[config.mk]
export PLATFORM = ihp-sg13g2
export DESIGN_NAME = seq_div_flat
export DESIGN_NICKNAME = d
export VERILOG_FILES = /design/src/rtl/seq_div_if.sv /design/src/rtl/seq_div.sv /design/src/flat_wrapper.sv
export SDC_FILE = /design/constraint.sdc
export NUM_CORES = 1
export LEC_CHECK = 0
export BUFFER_PORTS_ARGS = -buffer_cell sg13g2_buf_2
export CAP_MARGIN = 20
export CORE_MARGIN = 30
export CORE_UTILIZATION = 59
export CTS_BUF_LIST = sg13g2_buf_16
export CTS_CLUSTER_DIAMETER = 30
export DETAILED_ROUTE_END_ITERATION = 16
export PLACE_DENSITY_LB_ADDON = 0.08
export SLEW_MARGIN = 30
export SYNTH_ARGS = -nofsm -noshare
export SYNTH_HDL_FRONTEND = slang
export SYNTH_SLANG_ARGS = --single-unit
[constraint.sdc]
create_clock -name clk -period 2.1 [get_ports clk]
set_clock_uncertainty 0.05 [all_clocks]
set_input_delay 0.315 -clock clk [delete_from_list [all_inputs] [get_ports clk]]
set_output_delay 0.315 -clock clk [all_outputs]
set_load 0.01 [all_outputs]
[src/rtl/seq_div_if.sv]
// Start/done handshake bundle for the sequential divider.
// SEQ_DIV_REM_EN adds the remainder signal R.
interface seq_div_if #(
  parameter int unsigned W = 8
);

  logic         start;
  logic [W-1:0] A;
  logic [W-1:0] B;
  logic [W-1:0] O;
`ifdef SEQ_DIV_REM_EN
  logic [W-1:0] R;
`endif
  logic         busy;
  logic         done;
  logic         ERR;
  logic         ZERO;

  // Requester side: drives operands, observes result and flags.
  modport master (
    output start, A, B,
    input  O, busy, done, ERR, ZERO
`ifdef SEQ_DIV_REM_EN
    , input R
`endif
  );

  // Divider side.
  modport slave (
    input  start, A, B,
    output O, busy, done, ERR, ZERO
`ifdef SEQ_DIV_REM_EN
    , output R
`endif
  );

endinterface

[src/rtl/seq_div.sv]
// Sequential unsigned divider: O = A / B by repeated subtraction, one
// subtract per clock. Result and flags hold until the next accepted start.
// Optional feature macro: SEQ_DIV_REM_EN (exposes the remainder on R).
module seq_div #(
  parameter int unsigned W = 8
) (
  input  logic     clk,
  input  logic     rst,
  seq_div_if.slave bus
);

  localparam logic [1:0] S_IDLE = 2'd0;
  localparam logic [1:0] S_RUN  = 2'd1;
  localparam logic [1:0] S_DONE = 2'd2;

  logic [1:0]   state_q, state_d;
  logic [W-1:0] rem_q,   rem_d;
  logic [W-1:0] div_q,   div_d;
  logic [W-1:0] q_q,     q_d;
  logic [W-1:0] o_q,     o_d;
`ifdef SEQ_DIV_REM_EN
  logic [W-1:0] r_q,     r_d;
`endif
  logic         busy_q,  busy_d;
  logic         done_q,  done_d;
  logic         err_q,   err_d;
  logic         zero_q,  zero_d;

  // Next-state and next-output logic; every register holds by default.
  always_comb begin
    state_d = state_q;
    rem_d   = rem_q;
    div_d   = div_q;
    q_d     = q_q;
    o_d     = o_q;
`ifdef SEQ_DIV_REM_EN
    r_d     = r_q;
`endif
    err_d   = err_q;
    zero_d  = zero_q;
    done_d  = 1'b0;

    case (state_q)
      S_IDLE: begin
        if (bus.start) begin
          rem_d   = bus.A;
          div_d   = bus.B;
          q_d     = '0;
          err_d   = 1'b0;
          zero_d  = 1'b0;
          state_d = S_RUN;
        end
      end

      S_RUN: begin
        if (div_q == '0) begin
          // Divide by zero: saturate quotient, remainder is the dividend.
          err_d   = 1'b1;
          o_d     = '1;
`ifdef SEQ_DIV_REM_EN
          r_d     = rem_q;
`endif
          zero_d  = 1'b0;
          done_d  = 1'b1;
          state_d = S_DONE;
        end else if (rem_q >= div_q) begin
          // Guarded subtract cannot underflow; q is bounded by 2^W-1.
          rem_d = rem_q - div_q;
          q_d   = q_q + W'(1);
        end else begin
          o_d     = q_q;
`ifdef SEQ_DIV_REM_EN
          r_d     = rem_q;
`endif
          zero_d  = (q_q == '0);
          err_d   = 1'b0;
          done_d  = 1'b1;
          state_d = S_DONE;
        end
      end

      S_DONE: begin
        state_d = S_IDLE;
      end

      default: begin
        state_d = S_IDLE;
      end
    endcase

    busy_d = (state_d != S_IDLE);
  end

  // State and output registers with synchronous active-high reset.
  always_ff @(posedge clk) begin
    if (rst) begin
      state_q <= S_IDLE;
      rem_q   <= '0;
      div_q   <= '0;
      q_q     <= '0;
      o_q     <= '0;
`ifdef SEQ_DIV_REM_EN
      r_q     <= '0;
`endif
      busy_q  <= 1'b0;
      done_q  <= 1'b0;
      err_q   <= 1'b0;
      zero_q  <= 1'b0;
    end else begin
      state_q <= state_d;
      rem_q   <= rem_d;
      div_q   <= div_d;
      q_q     <= q_d;
      o_q     <= o_d;
`ifdef SEQ_DIV_REM_EN
      r_q     <= r_d;
`endif
      busy_q  <= busy_d;
      done_q  <= done_d;
      err_q   <= err_d;
      zero_q  <= zero_d;
    end
  end

  // Drive the interface straight from registers.
  assign bus.O    = o_q;
`ifdef SEQ_DIV_REM_EN
  assign bus.R    = r_q;
`endif
  assign bus.busy = busy_q;
  assign bus.done = done_q;
  assign bus.ERR  = err_q;
  assign bus.ZERO = zero_q;

endmodule

[src/flat_wrapper.sv]
// flat-port wrapper written by rule: the top's interface ports become plain ports
module seq_div_flat 
#(
  parameter int unsigned W = 8
)
  (clk, rst, bus_start, bus_A, bus_B, bus_O, bus_busy, bus_done, bus_ERR, bus_ZERO);
  seq_div_if #(.W(W)) bus_i ();
  input  logic clk;
  input  logic rst;
  input wire logic [$bits(bus_i.start)-1:0] bus_start;
  input wire logic [$bits(bus_i.A)-1:0] bus_A;
  input wire logic [$bits(bus_i.B)-1:0] bus_B;
  output wire logic [$bits(bus_i.O)-1:0] bus_O;
  output wire logic [$bits(bus_i.busy)-1:0] bus_busy;
  output wire logic [$bits(bus_i.done)-1:0] bus_done;
  output wire logic [$bits(bus_i.ERR)-1:0] bus_ERR;
  output wire logic [$bits(bus_i.ZERO)-1:0] bus_ZERO;
  assign bus_i.start = bus_start;
  assign bus_i.A = bus_A;
  assign bus_i.B = bus_B;
  assign bus_O = bus_i.O;
  assign bus_busy = bus_i.busy;
  assign bus_done = bus_i.done;
  assign bus_ERR = bus_i.ERR;
  assign bus_ZERO = bus_i.ZERO;
  seq_div #(.W(W)) u_core (.clk(clk), .rst(rst), .bus(bus_i));
endmodule
[ihp-sg13g2_excerpts/config.mk]
# From ihp-sg13g2/config.mk (excerpt)
# The design's config.mk overrides what is set with ?=.
export DONT_USE_CELLS += \
sg13g2_lgcp_1 \
sg13g2_sighold \
sg13g2_slgcp_1 \
sg13g2_dfrbp_2
export IO_PLACER_V ?= Metal2
export IO_PLACER_H ?= Metal3
export CORE_MARGIN ?= 17.5
export PLACE_DENSITY ?= 0.65
export MIN_ROUTING_LAYER    ?= Metal2
export MAX_ROUTING_LAYER    ?= Metal5
[ihp-sg13g2_excerpts/tech.lef]
# From ihp-sg13g2/lef/sg13g2_tech.lef (excerpt)
LAYER Metal2
  TYPE ROUTING ;
  DIRECTION VERTICAL ;
  PITCH 0.48 ;
  WIDTH 0.20 ;
END Metal2
LAYER Metal3
  TYPE ROUTING ;
  DIRECTION HORIZONTAL ;
  PITCH 0.42 ;
  WIDTH 0.20 ;
END Metal3
LAYER Metal4
  TYPE ROUTING ;
  DIRECTION VERTICAL ;
  PITCH 0.48 ;
  WIDTH 0.20 ;
END Metal4
LAYER Metal5
  TYPE ROUTING ;
  DIRECTION HORIZONTAL ;
  PITCH 0.42 ;
  WIDTH 0.20 ;
END Metal5
# From ihp-sg13g2/lef/sg13g2_stdcell.lef (excerpt)
SITE CoreSite
  CLASS CORE ;
  SIZE 0.48 BY 3.78 ;
END CoreSite
[ihp-sg13g2_excerpts/setRC.tcl]
# From ihp-sg13g2/setRC.tcl (excerpt)
# kohm/um and pF/um, for estimates until the routed wires are extracted.
set_layer_rc -layer Metal2 -resistance 2.53519E-03 -capacitance 1.69121E-04
set_layer_rc -layer Metal3 -resistance 1.54329E-03 -capacitance 1.82832E-04
set_layer_rc -layer Metal4 -resistance 6.31424E-04 -capacitance 1.66454E-04
set_layer_rc -layer Metal5 -resistance 6.84051E-04 -capacitance 8.57431E-05
set_wire_rc -signal -resistance 2.07259E-03 -capacitance 1.73072E-04
set_wire_rc -clock -resistance 2.48603E-03 -capacitance 1.44812E-04
[ihp-sg13g2_excerpts/cells.lib]
/* Excerpt of the cell library that the flow read, with its values unchanged. Cells: for some kinds
   of gate, the type with the most instances after synthesis of the first run. Some cells of the
   worst setup path after synthesis of the first run are included. Some of that path's arcs have
   their delay table, with only the index points near the path's slews and loads. Everything else is
   left out. */
/* ihp-sg13g2/lib/sg13g2_stdcell_typ_1p20V_25C.lib */
library (sg13g2_stdcell_typ_1p20V_25C) {
  delay_model : table_lookup;
  capacitive_load_unit (1,pf);
  leakage_power_unit : "1pW";
  time_unit : "1ns";
  voltage_unit : "1V";
  input_threshold_pct_fall : 50;
  input_threshold_pct_rise : 50;
  nom_temperature : 25;
  nom_voltage : 1.2;
  output_threshold_pct_fall : 50;
  output_threshold_pct_rise : 50;
  slew_lower_threshold_pct_fall : 20;
  slew_lower_threshold_pct_rise : 20;
  slew_upper_threshold_pct_fall : 80;
  slew_upper_threshold_pct_rise : 80;
  operating_conditions (sg13g2_stdcell_typ_1p20V_25C) {
    process : 1;
    temperature : 25;
    voltage : 1.2;
  }
  lu_table_template (TIMING_DELAY_7x7ds1) {
    variable_1 : input_net_transition;
    variable_2 : total_output_net_capacitance;
  }
  cell (sg13g2_a21oi_1) {
    area : 9.072;
    cell_leakage_power : 114.477;
    pin (Y) {
      direction : "output";
      function : "!((A1*A2)+B1)";
    }
    pin (A1) {
      direction : "input";
      capacitance : 0.00301392;
      rise_capacitance : 0.00298592;
      fall_capacitance : 0.00304192;
    }
    pin (A2) {
      direction : "input";
      capacitance : 0.00304949;
      rise_capacitance : 0.00309582;
      fall_capacitance : 0.00300316;
    }
    pin (B1) {
      direction : "input";
      capacitance : 0.00287829;
      rise_capacitance : 0.0029488;
      fall_capacitance : 0.00280779;
    }
  }
  cell (sg13g2_a21oi_2) {
    area : 14.5152;
    pin (Y) {
      direction : "output";
      function : "!((A1*A2)+B1)";
      timing () {
        related_pin : "A1";
        timing_sense : negative_unate;
        timing_type : combinational;
        cell_rise (TIMING_DELAY_7x7ds1) {
          index_1 ("0.0186, 0.0966");
          index_2 ("0.001, 0.0468, 0.078");
          values ( \
            "0.0426892, 0.17852, 0.269002", \
            "0.0672979, 0.210893, 0.301835" \
          );
        }
      }
      timing () {
        related_pin : "A2";
        timing_sense : negative_unate;
        timing_type : combinational;
        cell_fall (TIMING_DELAY_7x7ds1) {
          index_1 ("0.0966, 0.174, 0.3294");
          index_2 ("0.001, 0.0468");
          values ( \
            "0.0687005, 0.175312", \
            "0.0866366, 0.20758", \
            "0.11129, 0.26087" \
          );
        }
      }
    }
    pin (A1) {
      direction : "input";
      capacitance : 0.00581304;
      rise_capacitance : 0.00575811;
      fall_capacitance : 0.00586796;
    }
    pin (A2) {
      direction : "input";
      capacitance : 0.00608028;
      rise_capacitance : 0.00617136;
      fall_capacitance : 0.0059892;
    }
    pin (B1) {
      direction : "input";
      capacitance : 0.00564011;
      rise_capacitance : 0.00578165;
      fall_capacitance : 0.00549856;
    }
  }
  cell (sg13g2_buf_8) {
    area : 23.5872;
    pin (X) {
      direction : "output";
      function : "A";
      timing () {
        related_pin : "A";
        timing_sense : positive_unate;
        timing_type : combinational;
        cell_rise (TIMING_DELAY_7x7ds1) {
          index_1 ("0.174, 0.3294, 0.6408");
          index_2 ("0.001, 0.1872, 0.312");
          values ( \
            "0.118276, 0.194256, 0.23788", \
            "0.153844, 0.234287, 0.277558", \
            "0.202884, 0.292883, 0.335451" \
          );
        }
      }
    }
    pin (A) {
      direction : "input";
      capacitance : 0.00856578;
      rise_capacitance : 0.00870885;
      fall_capacitance : 0.00842272;
    }
  }
  cell (sg13g2_dfrbpq_1) {
    area : 48.9888;
    cell_leakage_power : 510.516;
    pin (Q) {
      direction : "output";
      function : "IQ";
      timing () {
        related_pin : "CLK";
        timing_sense : non_unate;
        timing_type : rising_edge;
        cell_rise (TIMING_DELAY_7x7ds1) {
          index_1 ("0.0186, 0.0966, 0.174");
          index_2 ("0.001, 0.0234");
          values ( \
            "0.156312, 0.221556", \
            "0.193883, 0.259702", \
            "0.219552, 0.28525" \
          );
        }
      }
    }
    pin (CLK) {
      direction : "input";
      capacitance : 0.00276968;
      rise_capacitance : 0.00296935;
      fall_capacitance : 0.00253673;
    }
    pin (D) {
      direction : "input";
      capacitance : 0.00141962;
      rise_capacitance : 0.00140953;
      fall_capacitance : 0.00142972;
    }
    pin (RESET_B) {
      direction : "input";
      capacitance : 0.00508666;
      rise_capacitance : 0.00509659;
      fall_capacitance : 0.00507838;
    }
    ff (IQ,IQN) {
      clear : "RESET_B'";
      clocked_on : "CLK";
      next_state : "D";
    }
  }
  cell (sg13g2_nand2_1) {
    area : 7.2576;
    cell_leakage_power : 81.2456;
    pin (Y) {
      direction : "output";
      function : "!(A*B)";
    }
    pin (A) {
      direction : "input";
      capacitance : 0.00288593;
      rise_capacitance : 0.00292764;
      fall_capacitance : 0.00284422;
    }
    pin (B) {
      direction : "input";
      capacitance : 0.00297812;
      rise_capacitance : 0.00309603;
      fall_capacitance : 0.0028602;
    }
  }
  cell (sg13g2_nor2b_2) {
    area : 12.7008;
    pin (Y) {
      direction : "output";
      function : "!(A+!B_N)";
      timing () {
        related_pin : "B_N";
        timing_sense : positive_unate;
        timing_type : combinational;
        cell_rise (TIMING_DELAY_7x7ds1) {
          index_1 ("0.0186, 0.0966");
          index_2 ("0.001, 0.0468, 0.078");
          values ( \
            "0.0785573, 0.213982, 0.30378", \
            "0.116584, 0.252127, 0.34221" \
          );
        }
      }
    }
    pin (A) {
      direction : "input";
      capacitance : 0.00567165;
      rise_capacitance : 0.00582798;
      fall_capacitance : 0.00551533;
    }
    pin (B_N) {
      direction : "input";
      capacitance : 0.00268047;
      rise_capacitance : 0.00272502;
      fall_capacitance : 0.00263592;
    }
  }
  cell (sg13g2_nor3_1) {
    area : 9.072;
    cell_leakage_power : 95.0841;
    pin (Y) {
      direction : "output";
      function : "!(A+B+C)";
    }
    pin (A) {
      direction : "input";
      capacitance : 0.00301098;
      rise_capacitance : 0.00297013;
      fall_capacitance : 0.00305182;
    }
    pin (B) {
      direction : "input";
      capacitance : 0.00302226;
      rise_capacitance : 0.00301265;
      fall_capacitance : 0.00303188;
    }
    pin (C) {
      direction : "input";
      capacitance : 0.00289876;
      rise_capacitance : 0.00297618;
      fall_capacitance : 0.00282134;
    }
  }
  cell (sg13g2_o21ai_1) {
    area : 9.072;
    cell_leakage_power : 126.64;
    pin (Y) {
      direction : "output";
      function : "!((A1+A2)*B1)";
      timing () {
        related_pin : "A1";
        timing_sense : negative_unate;
        timing_type : combinational;
        cell_rise (TIMING_DELAY_7x7ds1) {
          index_1 ("0.0186, 0.0966, 0.174");
          index_2 ("0.001, 0.0234");
          values ( \
            "0.0668415, 0.223627", \
            "0.0953483, 0.256032", \
            "0.113884, 0.283765" \
          );
        }
        cell_fall (TIMING_DELAY_7x7ds1) {
          index_1 ("0.0186, 0.0966");
          index_2 ("0.001, 0.0234, 0.039");
          values ( \
            "0.0463427, 0.141384, 0.206096", \
            "0.0732122, 0.176555, 0.241735" \
          );
        }
      }
    }
    pin (A1) {
      direction : "input";
      capacitance : 0.00337155;
      rise_capacitance : 0.00346418;
      fall_capacitance : 0.00327892;
    }
    pin (A2) {
      direction : "input";
      capacitance : 0.0033406;
      rise_capacitance : 0.00352754;
      fall_capacitance : 0.00315366;
    }
    pin (B1) {
      direction : "input";
      capacitance : 0.00320963;
      rise_capacitance : 0.00329962;
      fall_capacitance : 0.00311964;
    }
  }
}
* Word level (Yosys, flattened, before mapping)
Cells that the tools add are included.
** Cells by class
- Bitwise operators :: 1
- Order comparisons :: 1
- Multiplexer cells :: 23
- Reductions and logical operators :: 10
- Equality and inequality tests :: 6
- Add/sub/neg operators :: 2
** Operators with widths (number)
- two-way mux 8 bit :: 8
- case mux 8 bit (2 select lines) :: 2
- zero test 8 bit :: 2
- adder 8 x 1 -> 8 bit (second input constant) :: 1
- >= comparator 8 bit :: 1
- subtractor 8 bit :: 1
- two-way mux 1 bit :: 7
- two-way mux 2 bit :: 3
- inequality test 2 x 1 -> 1 bit (second input constant) :: 2
- inequality test 2 bit (second input constant) :: 2
- case mux 1 bit (2 select lines) :: 2
- case mux 2 bit (2 select lines) :: 1
- AND reduction 2 bit :: 2
- AND reduction 4 bit :: 1
- nonzero test 2 bit :: 2
- inequality test 3 x 2 -> 1 bit (second input constant) :: 1
- AND reduction 3 bit :: 1
- equality test 2 x 1 -> 1 bit (second input constant) :: 1
- zero test 2 bit :: 1
- OR reduction 2 bit :: 1
- NOT 1 bit :: 1
** Word-level totals
- Output and inout bits :: 12
- Input port bits :: 19
- Logic and storage cells :: 52
- Register bits after elaboration :: 38

* Depth between registers and ports, before layout
Gate-level depths: netlist of the first run.
- Word-level depth :: 5
- Gate-level depth with buffers :: 10
- Mapped depth without buffers :: 7

* Least setup slack after synthesis of the first run
Ideal clock, no wire load.
- Path type :: flip-flop to flip-flop
- Start point :: register u_core.div_q[0]
- End point :: register u_core.rem_q[3]
- Required time :: 1.924 ns
- Slack :: 0.544 ns
- Library setup time :: 0.126 ns
- Data arrival time :: 1.380 ns
- Stages on the path, launching flop included :: 9
- Buffers on the path :: 1
- Clock period less this slack :: 1.556 ns
- Cell sequence :: dfrbpq_1 > nor2b_2 > a221oi_1 > o21ai_1 > a21oi_2 > nor4_2 > buf_8 > o21ai_1 > a21oi_2
** On the way
- Cells in the longest elaborated chain, start to end :: 4
- Elaborated cells between the ends (all ways) :: 9
- Those cells by class :: add/sub (1); order compare (1); eq/ne (2); mux (3); reduce/logical (2)
** Ends and longest elaborated chain
- start, declared :: RTL line seq_div.sv:18 : logic [W-1:0] div_q, div_d;
- start signal, assigned :: RTL line seq_div.sv:112 : div_q <= div_d;
- subtractor 8 bit :: RTL line seq_div.sv:68 : rem_d = rem_q - div_q;
- two-way mux 8 bit :: RTL line seq_div.sv:66 : end else if (rem_q >= div_q) begin
- two-way mux 8 bit :: RTL line seq_div.sv:56 : if (div_q == '0) begin
- case mux 8 bit (2 select lines) :: RTL line seq_div.sv:43 : case (state_q)
- end signal, assigned :: RTL line seq_div.sv:111 : rem_q <= rem_d;
- end, declared :: RTL line seq_div.sv:17 : logic [W-1:0] rem_q, rem_d;
Parallel ways exist; a longest one is shown, timed or not. The select of a mux whose other input is x is not followed.
A chain may end at the register's enable or synchronous reset.

* Worst setup path in the final report of the first run
- Start point :: register u_core.div_q[1]
- End point :: register u_core.q_q[0]
** On the way
- Cells in the longest elaborated chain, start to end :: 3
- Elaborated cells between the ends (all ways) :: 5
- Those cells by class :: order compare (1); eq/ne (2); reduce/logical (2)
** Ends and longest elaborated chain
- >= comparator 8 bit or zero test 8 bit (tied branches) :: RTL line seq_div.sv:66, seq_div.sv:56
- inequality test 2 x 1 -> 1 bit (no line) or inequality test 2 bit (tied branches)
- AND reduction 4 bit (no line) (*)
- end signal, assigned :: RTL line seq_div.sv:113 : q_q <= q_d;
- end, declared :: RTL line seq_div.sv:19 : logic [W-1:0] q_q, q_d;
Mark *: on every way between the ends. The rest lies on a longest branch, timed or not.

* Cells and area after synthesis of the first run, for the excerpt's cell types
** Cells by type
- dfrbpq_1 :: number 38, area of all instances 1861.6 um^2
- a21oi_1 :: number 30, area of all instances 272.2 um^2
- nand2_1 :: number 25, area of all instances 181.4 um^2
- nor3_1 :: number 23, area of all instances 208.7 um^2
- o21ai_1 :: number 21, area of all instances 190.5 um^2
- a21oi_2 :: number 5, area of all instances 72.6 um^2
- buf_8 :: number 2, area of all instances 47.2 um^2
- nor2b_2 :: number 1, area of all instances 12.7 um^2
- other types (25) :: number 150, area of all instances 1524.1 um^2
- total :: number 295, area of all instances 4370.9 um^2

* Cell delays on the worst setup path before layout of the first run
Ideal clock, no wire load.
** Launch
- Path type :: flip-flop to flip-flop
- Clock arrival at the launching flip-flop :: 0.0000 ns
** Arc by arc
- dfrbpq_1 :: arc CLK to Q, edge in and out rise to rise, input slew 0.0000 ns, fanout 4, load capacitance 0.0112 pF, cell delay 0.1771 ns
- nor2b_2 :: arc B_N to Y, edge in and out rise to rise, input slew 0.0564 ns, fanout 4, load capacitance 0.0153 pF, cell delay 0.1393 ns
- a221oi_1 :: arc B2 to Y, edge in and out rise to fall, input slew 0.0837 ns, fanout 5, load capacitance 0.0153 pF, cell delay 0.1395 ns
- o21ai_1 :: arc A1 to Y, edge in and out fall to rise, input slew 0.1353 ns, fanout 6, load capacitance 0.0209 pF, cell delay 0.2513 ns
- a21oi_2 :: arc A2 to Y, edge in and out rise to fall, input slew 0.2413 ns, fanout 2, load capacitance 0.0088 pF, cell delay 0.1199 ns
- nor4_2 :: arc B to Y, edge in and out fall to rise, input slew 0.0711 ns, fanout 7, load capacitance 0.0250 pF, cell delay 0.2681 ns
- buf_8 :: arc A to X, edge in and out rise to rise, input slew 0.2694 ns, fanout 10, load capacitance 0.0336 pF, cell delay 0.1539 ns
- o21ai_1 :: arc A1 to Y, edge in and out rise to fall, input slew 0.0412 ns, fanout 1, load capacitance 0.0059 pF, cell delay 0.0753 ns
- a21oi_2 :: arc A1 to Y, edge in and out fall to rise, input slew 0.0569 ns, fanout 1, load capacitance 0.0014 pF, cell delay 0.0560 ns
** End of the path
- Data arrival time :: 1.3805 ns
- Required time :: 1.9243 ns
- Slack :: 0.5438 ns

==> results of run 1 <==
-- through the flow --
stage,util,worst slack (ns)
3_5_place_dp,0.694,0.276
3_3_place_gp,0.694,0.373
6_report,0.753,0.234
5_1_grt,0.753,0.0557
2_1_floorplan,-,0.544
4_1_cts,0.753,0.263
-- cells in the final DEF (no fill, tap or decap) --
cell      count
nand2b_1      9
tiehi        38
dfrbpq_1     38
or4_1         2
and3_1        1
a21oi_1      30
or2_1         1
buf_1        27
nand3_1      12
mux2_1        4
nor2b_1      10
and4_1        1
a22oi_1       1
nand4_1       5
a21oi_2       5
o21ai_1      21
nor3_2        2
buf_2        31
a21o_1        4
nor2_1       16
buf_16        9
nor4_1       16
xnor2_1       7
xor2_1        2
nand2_1      25
and2_1        9
nor3_1       23
nor4_2        1
nor2b_2       1
nand3b_1      2
or3_1         4
a221oi_1     10
inv_1        14
-- layer usage --
| metal | wire (microns) | global-route usage |
|---|---|---|
| Metal5 | 8 | 0 |
| Metal4 | 355 | 0 |
| Metal3 | 3850 | 0.0921 |
| Metal2 | 4570 | 0.146 |
-- flip-flops by register name, summed over array words and instances (netlist names) --
| name | cells |
|---|---|
| u_core.state_q | 2 |
| u_core.bus.ZERO | 1 |
| u_core.div_q | 8 |
| u_core.rem_q | 8 |
| u_core.bus.O | 8 |
| u_core.q_q | 8 |
| u_core.bus.busy | 1 |
| u_core.bus.ERR | 1 |
| u_core.bus.done | 1 |
-- cell families (layout without fill, tap and decap cells) --
group,count (synthesis),after routing
and+or+nand+nor,140,140
buffers and inverters,32,81
other,1,38
muxes,4,4
xor gates and xnor gates,9,9
AOI/OAI and AO/OA,71,71
DFF,38,38
-- worst max-delay path, delay by kind of cell (launching register included) --
kind	cells	cell delay (ns)
compound gates	4	0.79
buf+inv	2	0.34
flops	1	0.21
simple gates	3	0.35
-- report_power, final --
part,switching (W),total (W),internal [W]
combinational,0.000418,0.000663,0.000245
sequential,0.0000550,0.00117,0.00112
clock,0.000242,0.000867,0.000624
-- layout make-up --
| class | count | area, sq um |
|---|---|---|
| fillers | 340 | 1750 |
| inverters | 12 | 65.3 |
| clock buffers | 9 | 408 |
| clock inverters | 2 | 10.9 |
| tie cells | 38 | 276 |
| multi-input cells | 224 | 2250 |
| repair buffers | 58 | 477 |
| flip-flops and latches | 38 | 1860 |
-- how the worst max path moves through the flow --
stage | startpoint | end | slack (ns) | cells after the start
finish | u_core.div_q[1] | u_core.q_q[0] | 0.23 | 9
global route | u_core.div_q[1] | u_core.q_q[7] | 0.06 | 9
CTS | u_core.div_q[1] | u_core.q_q[0] | 0.26 | 9
detailed placement | u_core.div_q[1] | u_core.q_q[0] | 0.28 | 9
global placement | u_core.div_q[0] | u_core.rem_q[0] | 0.37 | 9
floorplan | u_core.div_q[0] | u_core.rem_q[3] | 0.54 | 8
==> impl_metrics.env, run 1 <==
export IMPL_h_tree_depth=3
export IMPL_holdPathStages=1
export IMPL_clock_fmax_mhz=536
export IMPL_cts_root_buf="buf_16"
export IMPL_endpoint_kind="flop"
export IMPL_required_ns=2.08
export IMPL_synth_xor_area_frac=0.0299
export IMPL_grt_max_degree=9
export IMPL_area_delta_synth_final_pct=22.4
export IMPL_crit_chain="nand2b_1 -> a221oi_1 -> o21ai_1 -> nand2_1 -> a21o_1 -> buf_1 -> buf_1 -> nand3b_1 -> a21oi_2"
export IMPL_drt_iter0_markers=161
export IMPL_post_dp_cell_area_sq_mm=0.00493
export IMPL_diodes=0
export IMPL_synth_most_common_cell="dfrbpq_1"
export IMPL_cp_max_fo=8
export IMPL_dr_pass1_iters=5
export IMPL_regToRegSetupSlack_ns=0.23
export IMPL_slew_viol_final=0
export IMPL_nets=400
export IMPL_drt_total_wl_microns=8780
export IMPL_die_w_microns=146
export IMPL_holdCritStartpoint="u_core.state_q[1]"
export IMPL_place_detailed_hpwl_microns=6760
export IMPL_startpoint_type="flop"
export IMPL_cts_resized=0
export IMPL_synthCells=295
export IMPL_ys_seq_elements=38
export IMPL_die_area_sq_mm=0.0213
export IMPL_antenna_found_initial=0
export IMPL_overflow=0
export IMPL_taps=0
export IMPL_synthMuxAreaShare=0.0166
export IMPL_start_util=0.615
export IMPL_drc=0
export IMPL_synth_compound_area_share=0.170
export IMPL_worstPathArrival_ns=1.85
export IMPL_dpl_cell_count=370
export IMPL_synth_top_area_share=0.426
export IMPL_yosys_warnings=1
export IMPL_cts_sinks=38
export IMPL_hold_viol=0
export IMPL_rr_startpoint="u_core.div_q[1]"
export IMPL_finalCritPeriodShare=0.889
export IMPL_synth_cell_types=33
export IMPL_first_global_vias=2389
export IMPL_ctsHoldBuffers=0
export IMPL_num_io_pins=31
export IMPL_holdPathEnd="u_core.bus.busy"
export IMPL_slowest_delay_ns=0.29
export IMPL_path_class="reg2reg"
export IMPL_postCtsSetupRepairBufs=0
export IMPL_hold_class="reg2reg"
export IMPL_numCtsBuffers=9
export IMPL_tritoncts="built"
export IMPL_vias_per_cell=6.23
export IMPL_netlist_top_cells_count="dfrbpq_1, a21oi_1, nand2_1, nor3_1, o21ai_1"
export IMPL_wl_per_cell_microns=23.0
export IMPL_synth_comb_area_leader="simple AND/OR/NAND/NOR gates"
export IMPL_r2r_end="u_core.q_q[0]"
export IMPL_ys_seq_area_frac=0.426
export IMPL_yosys_area_top_type="dfrbpq_1"
export IMPL_grt_use_total=0.0582
export IMPL_yosys_area_share_simple=0.299
export IMPL_clk_path_buf_depth=2
export IMPL_ys_top_cells_by_area="dfrbpq_1, a21oi_1, nor3_1, o21ai_1, nand2_1"
export IMPL_reg2reg_depth=9
export IMPL_crit_path_frequent_cell="buf_1"
export IMPL_vias=2374
export IMPL_drive_gt1_frac=0.129
export IMPL_crit_slowest_cell="a221oi_1"
export IMPL_die_y_microns=146
export IMPL_period_needed_ns=1.87
export IMPL_core_sq_mm=0.00711
export IMPL_powerDensity_mw_per_mm2=505
export IMPL_setup_tns_ns=0
export IMPL_synthFlopType="dfrbpq_1"
export IMPL_ant_nets=0
export IMPL_status="completed"
export IMPL_grt_pass1_wl_microns=14600
export IMPL_drv_cap=0
export IMPL_gp_congestion=0.486
export IMPL_synth_cell_area_sq_mm=0.00437
export IMPL_slew_headroom=0.874
export IMPL_leakagePower_nw=138
export IMPL_rows=22
export IMPL_instances_no_fill=381
export IMPL_rsz0062_at_grt="false"
export IMPL_hold_ws_ns=0.223
export IMPL_cts_reportedPaths_clkPinSlew_ns=0.02
export IMPL_peakVddDrop_mv=3.20
export IMPL_io_buffers=30
export IMPL_postLayoutCellArea_sq_mm=0.00535
export IMPL_avgSynthCellArea_sq_um=14.8
export IMPL_tightestPinTransition_ns=0.315
export IMPL_setup_violations=0
export IMPL_power_total_w=0.00270
export IMPL_drv_fanout=0
export IMPL_worstSkewPairLatency_ns=0.16
Power figures use the tool's default switching activity.
==> run 2, diff against run 1 <==
--- a/config.mk
+++ b/config.mk
@@ -5,14 +5,16 @@
 export SDC_FILE = /design/constraint.sdc
 export NUM_CORES = 1
 export LEC_CHECK = 0
+export ABC_AREA = 1
 export BUFFER_PORTS_ARGS = -buffer_cell sg13g2_buf_2
 export CAP_MARGIN = 20
 export CORE_MARGIN = 30
-export CORE_UTILIZATION = 59
+export CORE_UTILIZATION = 58
 export CTS_BUF_LIST = sg13g2_buf_16
 export CTS_CLUSTER_DIAMETER = 30
 export DETAILED_ROUTE_END_ITERATION = 16
 export PLACE_DENSITY_LB_ADDON = 0.08
+export SETUP_SLACK_MARGIN = 0.4
 export SLEW_MARGIN = 30
 export SYNTH_ARGS = -nofsm -noshare
 export SYNTH_HDL_FRONTEND = slang
==> run 2 against run 1 <==
Effect of this change:
- clock power shrank 0.9%
- die area shrank 3.4%
- utilization shrank 1.4 points
- critical endpoint is now u_core.rem_q[7]
==> impl_metrics.env, run 2 <==
export IMPL_status="completed"
export IMPL_period_needed_ns=1.64
export IMPL_hold_class="reg2reg"
export IMPL_startpoint_type="flop"
export IMPL_ys_seq_area_frac=0.460
export IMPL_cts_root_buf="buf_16"
export IMPL_grt_pass1_wl_microns=11500
export IMPL_cp_max_fo=4
export IMPL_leakagePower_nw=144
export IMPL_final_common_cell="tiehi"
export IMPL_ys_top_cells_by_area="dfrbpq_1, nand2_2, nand2_1, nor2_1, a21oi_1"
export IMPL_setup_violations=0
export IMPL_clock_fmax_mhz=609
export IMPL_dpl_cell_count=350
export IMPL_h_tree_depth=3
export IMPL_synthCells=280
export IMPL_wl_per_cell_microns=20.4
export IMPL_peakVddDrop_mv=7.95
export IMPL_post_dp_cell_area_sq_mm=0.00455
export IMPL_slew_viol_final=0
export IMPL_avgSynthCellArea_sq_um=14.5
export IMPL_drc=0
export IMPL_rows=22
export IMPL_dr_pass1_iters=4
export IMPL_regToRegSetupSlack_ns=0.46
export IMPL_hold_viol=0
export IMPL_grt_max_degree=9
export IMPL_synth_cell_types=30
export IMPL_num_fill_cells=328
export IMPL_area_delta_synth_final_pct=26.0
export IMPL_synth_most_common_cell="dfrbpq_1"
export IMPL_drive_gt1_frac=0.246
export IMPL_die_w_microns=144
export IMPL_core_sq_mm=0.00691
export IMPL_worstSetupEndpoint="u_core.rem_q[7]"
export IMPL_finish_utilization=0.739
export IMPL_synth_top_area_share=0.460
export IMPL_postLayoutCellArea_sq_mm=0.00510
export IMPL_slew_headroom=0.867
export IMPL_drt_total_wl_microns=7560
export IMPL_powerDensity_mw_per_mm2=559
export IMPL_yosys_warnings=1
export IMPL_numCtsBuffers=9
export IMPL_num_io_pins=31
export IMPL_dp_slack_ns=0.283
export IMPL_grt_use_total=0.0509
export IMPL_required_ns=2.09
export IMPL_ant_nets=0
export IMPL_worstSkewPairLatency_ns=0.16
export IMPL_finalCritPeriodShare=0.782
export IMPL_synthFlopType="dfrbpq_1"
export IMPL_vias_per_cell=5.27
export IMPL_drt_iter0_markers=117
export IMPL_vias=1950
export IMPL_place_detailed_hpwl_microns=5800
export IMPL_tightestPinTransition_ns=0.334
export IMPL_first_global_vias=1927
export IMPL_overflow=0
export IMPL_layout_common_cells="tiehi, dfrbpq_1, nand2_1, nor2_1, buf_2"
export IMPL_rr_startpoint="u_core.div_q[1]"
export IMPL_reg2reg_depth=20
export IMPL_endpoint_kind="flop"
export IMPL_start_util=0.586
export IMPL_tritoncts="built"
export IMPL_r2r_end="u_core.rem_q[7]"
export IMPL_worstPathArrival_ns=1.63
export IMPL_diodes=0
export IMPL_cts_reportedPaths_clkPinSlew_ns=0.02
export IMPL_path_class="reg2reg"
export IMPL_setup_tns_ns=0
export IMPL_ys_seq_elements=38
export IMPL_cts_sinks=38
export IMPL_setup_slack_ns=0.458
export IMPL_antenna_found_initial=0
export IMPL_critPathLaunch="u_core.div_q[1]"
export IMPL_drv_fanout=0
export IMPL_clk_path_buf_depth=2
export IMPL_die_y_microns=144
export IMPL_nets=389
export IMPL_rsz0062_at_grt="false"
export IMPL_drv_cap=0
export IMPL_yosys_area_top_type="dfrbpq_1"
export IMPL_taps=0
export IMPL_gp_congestion=0.489
export IMPL_instances_no_fill=370
export IMPL_io_buffers=30
export IMPL_netlist_top_cells_count="dfrbpq_1, nand2_1, nor2_1, inv_1, a21oi_1"
export IMPL_die_area_sq_mm=0.0206
export IMPL_synth_cell_area_sq_mm=0.00405
## run 2: repair_timing
action,in CTS,in global routing
resized for setup,3,12
hold buffers,0,0
pin swaps,0,2
setup endpoints to repair,14,28
setup buffers,2,7
## run 2: per-layer routing
layer / vias up / wire length (microns) / track usage
Metal5: - / 0 / 0
Metal4: 0 / 212 / 0
Metal3: 41 / 3180 / 0.0772
Metal2: 834 / 4170 / 0.133
Metal1: 1075 / - / -
## run 2: critical path, stage by stage, from the launching register on
cell and delay, ns:
dfrbpq_2 0.18, inv_2 0.05, nor2_2 0.04, o21ai_1 0.13, nand2_1 0.09, nand2_2 0.05, nand2_2 0.05, nand2_2 0.04
nand2_2 0.06, nand2_2 0.05, nand2_2 0.05, nand2_2 0.04, nand2_2 0.06, nand3_1 0.06, nand2_2 0.10, nand2_2 0.09
nand2_2 0.09, buf_2 0.12, nand2_1 0.04, nand2_1 0.05, nor2b_1 0.05
## run 2: kinds of logic (layout without fill, tap and decap cells)
group | Yosys count | in the layout | share of synthesized area
flip-flops | 38 | 38 | 0.460
AO/OA/AOI/OAI | 53 | 53 | 0.130
AND/OR/NAND/NOR | 137 | 137 | 0.296
XOR/XNOR | 10 | 10 | 0.0358
buffers and inverters | 41 | 94 | 0.0766
other | 1 | 38 | 0.00179
## run 2: power breakdown
part	internal, W	switching, W
clock	0.000624	0.000235
sequential	0.00117	0.0000681
combinational	0.000315	0.000437
total	0.00211	0.000740
## run 2: layout make-up
type | count | area [sq um] | area share
repair buffers | 52 | 488 | 0.0957
inverters | 31 | 183 | 0.0359
clock inverters | 2 | 10.9 | 0.00213
clock buffers | 9 | 408 | 0.0800
tie cells | 38 | 276 | 0.0541
multi-input cells | 200 | 1870 | 0.367
flip-flops and latches | 38 | 1870 | 0.366
## run 2: through the flow
stage | hold WS (ns) | total power [W]
finish | 0.258 | 0.00285
global route | 0.276 | 0.00297
CTS | 0.258 | 0.00280
detailed placement | 0.250 | 0.00192
global placement | 0.247 | 0.00190
floorplan | 0.234 | 0.00176
## run 2: worst min-delay path by stage
stage	from	endpoint	slack, ns	cells after the start
finish	u_core.bus.ZERO	u_core.bus.ZERO	0.26	2
detailed placement	u_core.bus.ZERO	u_core.bus.ZERO	0.25	2
CTS	u_core.bus.ZERO	u_core.bus.ZERO	0.26	2
floorplan	u_core.q_q[2]	u_core.q_q[2]	0.23	2
global route	u_core.div_q[1]	u_core.div_q[1]	0.28	2
global placement	u_core.bus.O[4]	u_core.bus.O[4]	0.25	2
==> run 3, diff against run 2 <==
--- a/config.mk
+++ b/config.mk
@@ -5,11 +5,11 @@
 export SDC_FILE = /design/constraint.sdc
 export NUM_CORES = 1
 export LEC_CHECK = 0
-export ABC_AREA = 1
+export ABC_AREA = 0
 export BUFFER_PORTS_ARGS = -buffer_cell sg13g2_buf_2
 export CAP_MARGIN = 20
 export CORE_MARGIN = 30
-export CORE_UTILIZATION = 58
+export CORE_UTILIZATION = 53
 export CTS_BUF_LIST = sg13g2_buf_16
 export CTS_CLUSTER_DIAMETER = 30
 export DETAILED_ROUTE_END_ITERATION = 16
==> constraint.sdc (replaced) <==
create_clock -name clk -period 1.4 [get_ports clk]
set_clock_uncertainty 0.05 [all_clocks]
set_input_delay 0.21 -clock clk [delete_from_list [all_inputs] [get_ports clk]]
set_output_delay 0.21 -clock clk [all_outputs]
set_load 0.01 [all_outputs]
==> run 3 against run 2 <==
Effect of this change:
- the run now ends with negative setup slack unresolved
- worst setup slack worse by 0.80 ns
- die area is 10% higher
- critical path depth is 9 lower
- largest cell class unchanged
- highest routed layer is now Metal5
==> impl_metrics.env, run 3 (same netlist as run 1, synthesis figures left out) <==
export IMPL_status="complete, but fails checks"
export IMPL_violations="negative setup slack"
export IMPL_core_sq_mm=0.00785
export IMPL_hold_viol=0
export IMPL_endpoint_kind="flop"
export IMPL_place_detailed_hpwl_microns=7340
export IMPL_die_area_sq_mm=0.0227
export IMPL_io_buffers=30
export IMPL_die_y_microns=151
export IMPL_cts_sinks=38
export IMPL_dp_slack_ns=-0.169
export IMPL_setup_violations=29
export IMPL_crit_chain="nor2b_2 -> buf_1 -> a221oi_1 -> buf_2 -> o21ai_1 -> buf_2 -> nand2_2 -> a21o_2 -> buf_1 -> a221oi_1 -> nor3_2"
export IMPL_rsz0062_at_grt="true"
export IMPL_clk_path_buf_depth=2
export IMPL_drt_iter0_markers=395
export IMPL_hold_ws_ns=0.168
export IMPL_wl_per_cell_microns=26.7
export IMPL_drc=0
export IMPL_top_usage_layer="Metal2"
export IMPL_die_w_microns=151
export IMPL_num_fill_cells=286
export IMPL_area_delta_synth_final_pct=50.4
export IMPL_grt_use_total=0.0718
export IMPL_grt_pass1_wl_microns=18000
export IMPL_overflow=0
export IMPL_grtUsagemetal3=0.0994
export IMPL_crit_slowest_cell="a21o_2"
export IMPL_first_global_vias=2723
export IMPL_setup_slack_ns=-0.337
export IMPL_h_tree_depth=3
export IMPL_gp_congestion=0.486
export IMPL_slowest_delay_ns=0.21
export IMPL_metal2_usage=0.198
export IMPL_taps=0
export IMPL_antenna_found_initial=0
export IMPL_cp_max_fo=7
export IMPL_final_common_cell="buf_1"
export IMPL_grt_max_degree=9
export IMPL_metal4_usage=0.00164
export IMPL_numCtsBuffers=9
export IMPL_dr_pass1_iters=4
export IMPL_start_util=0.557
export IMPL_num_io_pins=31
export IMPL_layout_common_cells="buf_1, buf_2, tiehi"
export IMPL_period_needed_ns=1.74
export IMPL_nets=483
export IMPL_rows=23
export IMPL_path_class="reg2reg"
export IMPL_diodes=0
export IMPL_drive_gt1_frac=0.281
export IMPL_worstSkewPairLatency_ns=0.16
export IMPL_slew_headroom=0.896
export IMPL_startpoint_type="flop"
export IMPL_finalCritPeriodShare=1.24
export IMPL_required_ns=1.38
export IMPL_drt_total_wl_microns=12500
export IMPL_tritoncts="built"
export IMPL_drv_fanout=0
export IMPL_multi_input_area_sq_mm=0.00255
export IMPL_peakVddDrop_mv=6.50
export IMPL_vias=2932
export IMPL_leakagePower_nw=134
export IMPL_ant_nets=0
export IMPL_worstPathArrival_ns=1.72
export IMPL_slew_viol_final=0
export IMPL_regArea_sq_mm=0.00187
export IMPL_cts_reportedPaths_clkPinSlew_ns=0.02
export IMPL_power_total_w=0.00501
export IMPL_vias_per_cell=6.25
export IMPL_clock_fmax_mhz=576
export IMPL_drv_cap=0
export IMPL_hold_class="in2reg"
export IMPL_powerDensity_mw_per_mm2=762
export IMPL_ctsHoldBuffers=0
export IMPL_tightestPinTransition_ns=0.262
export IMPL_cts_root_buf="buf_16"
## run 3: repair_timing
item,in CTS,in global routing
pin swaps,23,21
setup endpoints to repair,37,37
gates resized for setup,50,28
setup buffers,24,10
## run 3: critical path: cells and delay by family, from the launching register on
family | cells | cell delay [ns]
flops | 1 | 0.18
simple gates | 3 | 0.26
compound gates | 4 | 0.68
buf+inv | 4 | 0.44
## run 3: stage by stage
stage	std cells	cell area [sq um]	utilization	setup TNS, ns
after global routing	469	6570	0.838	-9.37
after global placement	419	5390	0.687	-1.29
after CTS	459	6350	0.810	-2.56
final	469	6570	0.838	-7.77
after detailed placement	419	5390	0.687	-2.73
after floorplan	332	4680	-	-1.65
## run 3: final cells by class
class                           count  share of cell area
Clock buffer                        9              0.0621
Inverter                           12              0.0102
Clock inverter                      7             0.00580
Multi-Input combinational cell    224               0.388
Timing Repair Buffer              141               0.208
Tie cell                           38              0.0420
Sequential cell                    38               0.284
## run 3: worst paths after layout
| kind | startpoint | to | slack [ns] | cells past startpoint |
|---|---|---|---|---|
| worst max-delay path | u_core.div_q[0] | u_core.rem_q[1] | -0.34 | 11 |
| worst max register to register | u_core.div_q[0] | u_core.rem_q[1] | -0.34 | 11 |
| worst min register to register | u_core.bus.O[7] | u_core.bus.O[7] | 0.24 | 2 |
| worst min-delay path | bus_B[7] | u_core.div_q[7] | 0.17 | 3 |
## run 3: report_power, final
part | total (W) | internal [W] | switching [W]
clock | 0.00135 | 0.000948 | 0.000406
sequential | 0.00175 | 0.00167 | 0.0000798
combinational | 0.00190 | 0.000930 | 0.000971
total | 0.00501 | 0.00355 | 0.00146
## run 3: per-layer routing
metal | vias to the layer above | routed length, microns
Metal5 | - | 40
Metal4 | 4 | 1060
Metal3 | 182 | 4800
Metal2 | 1354 | 6630
Metal1 | 1392 | -
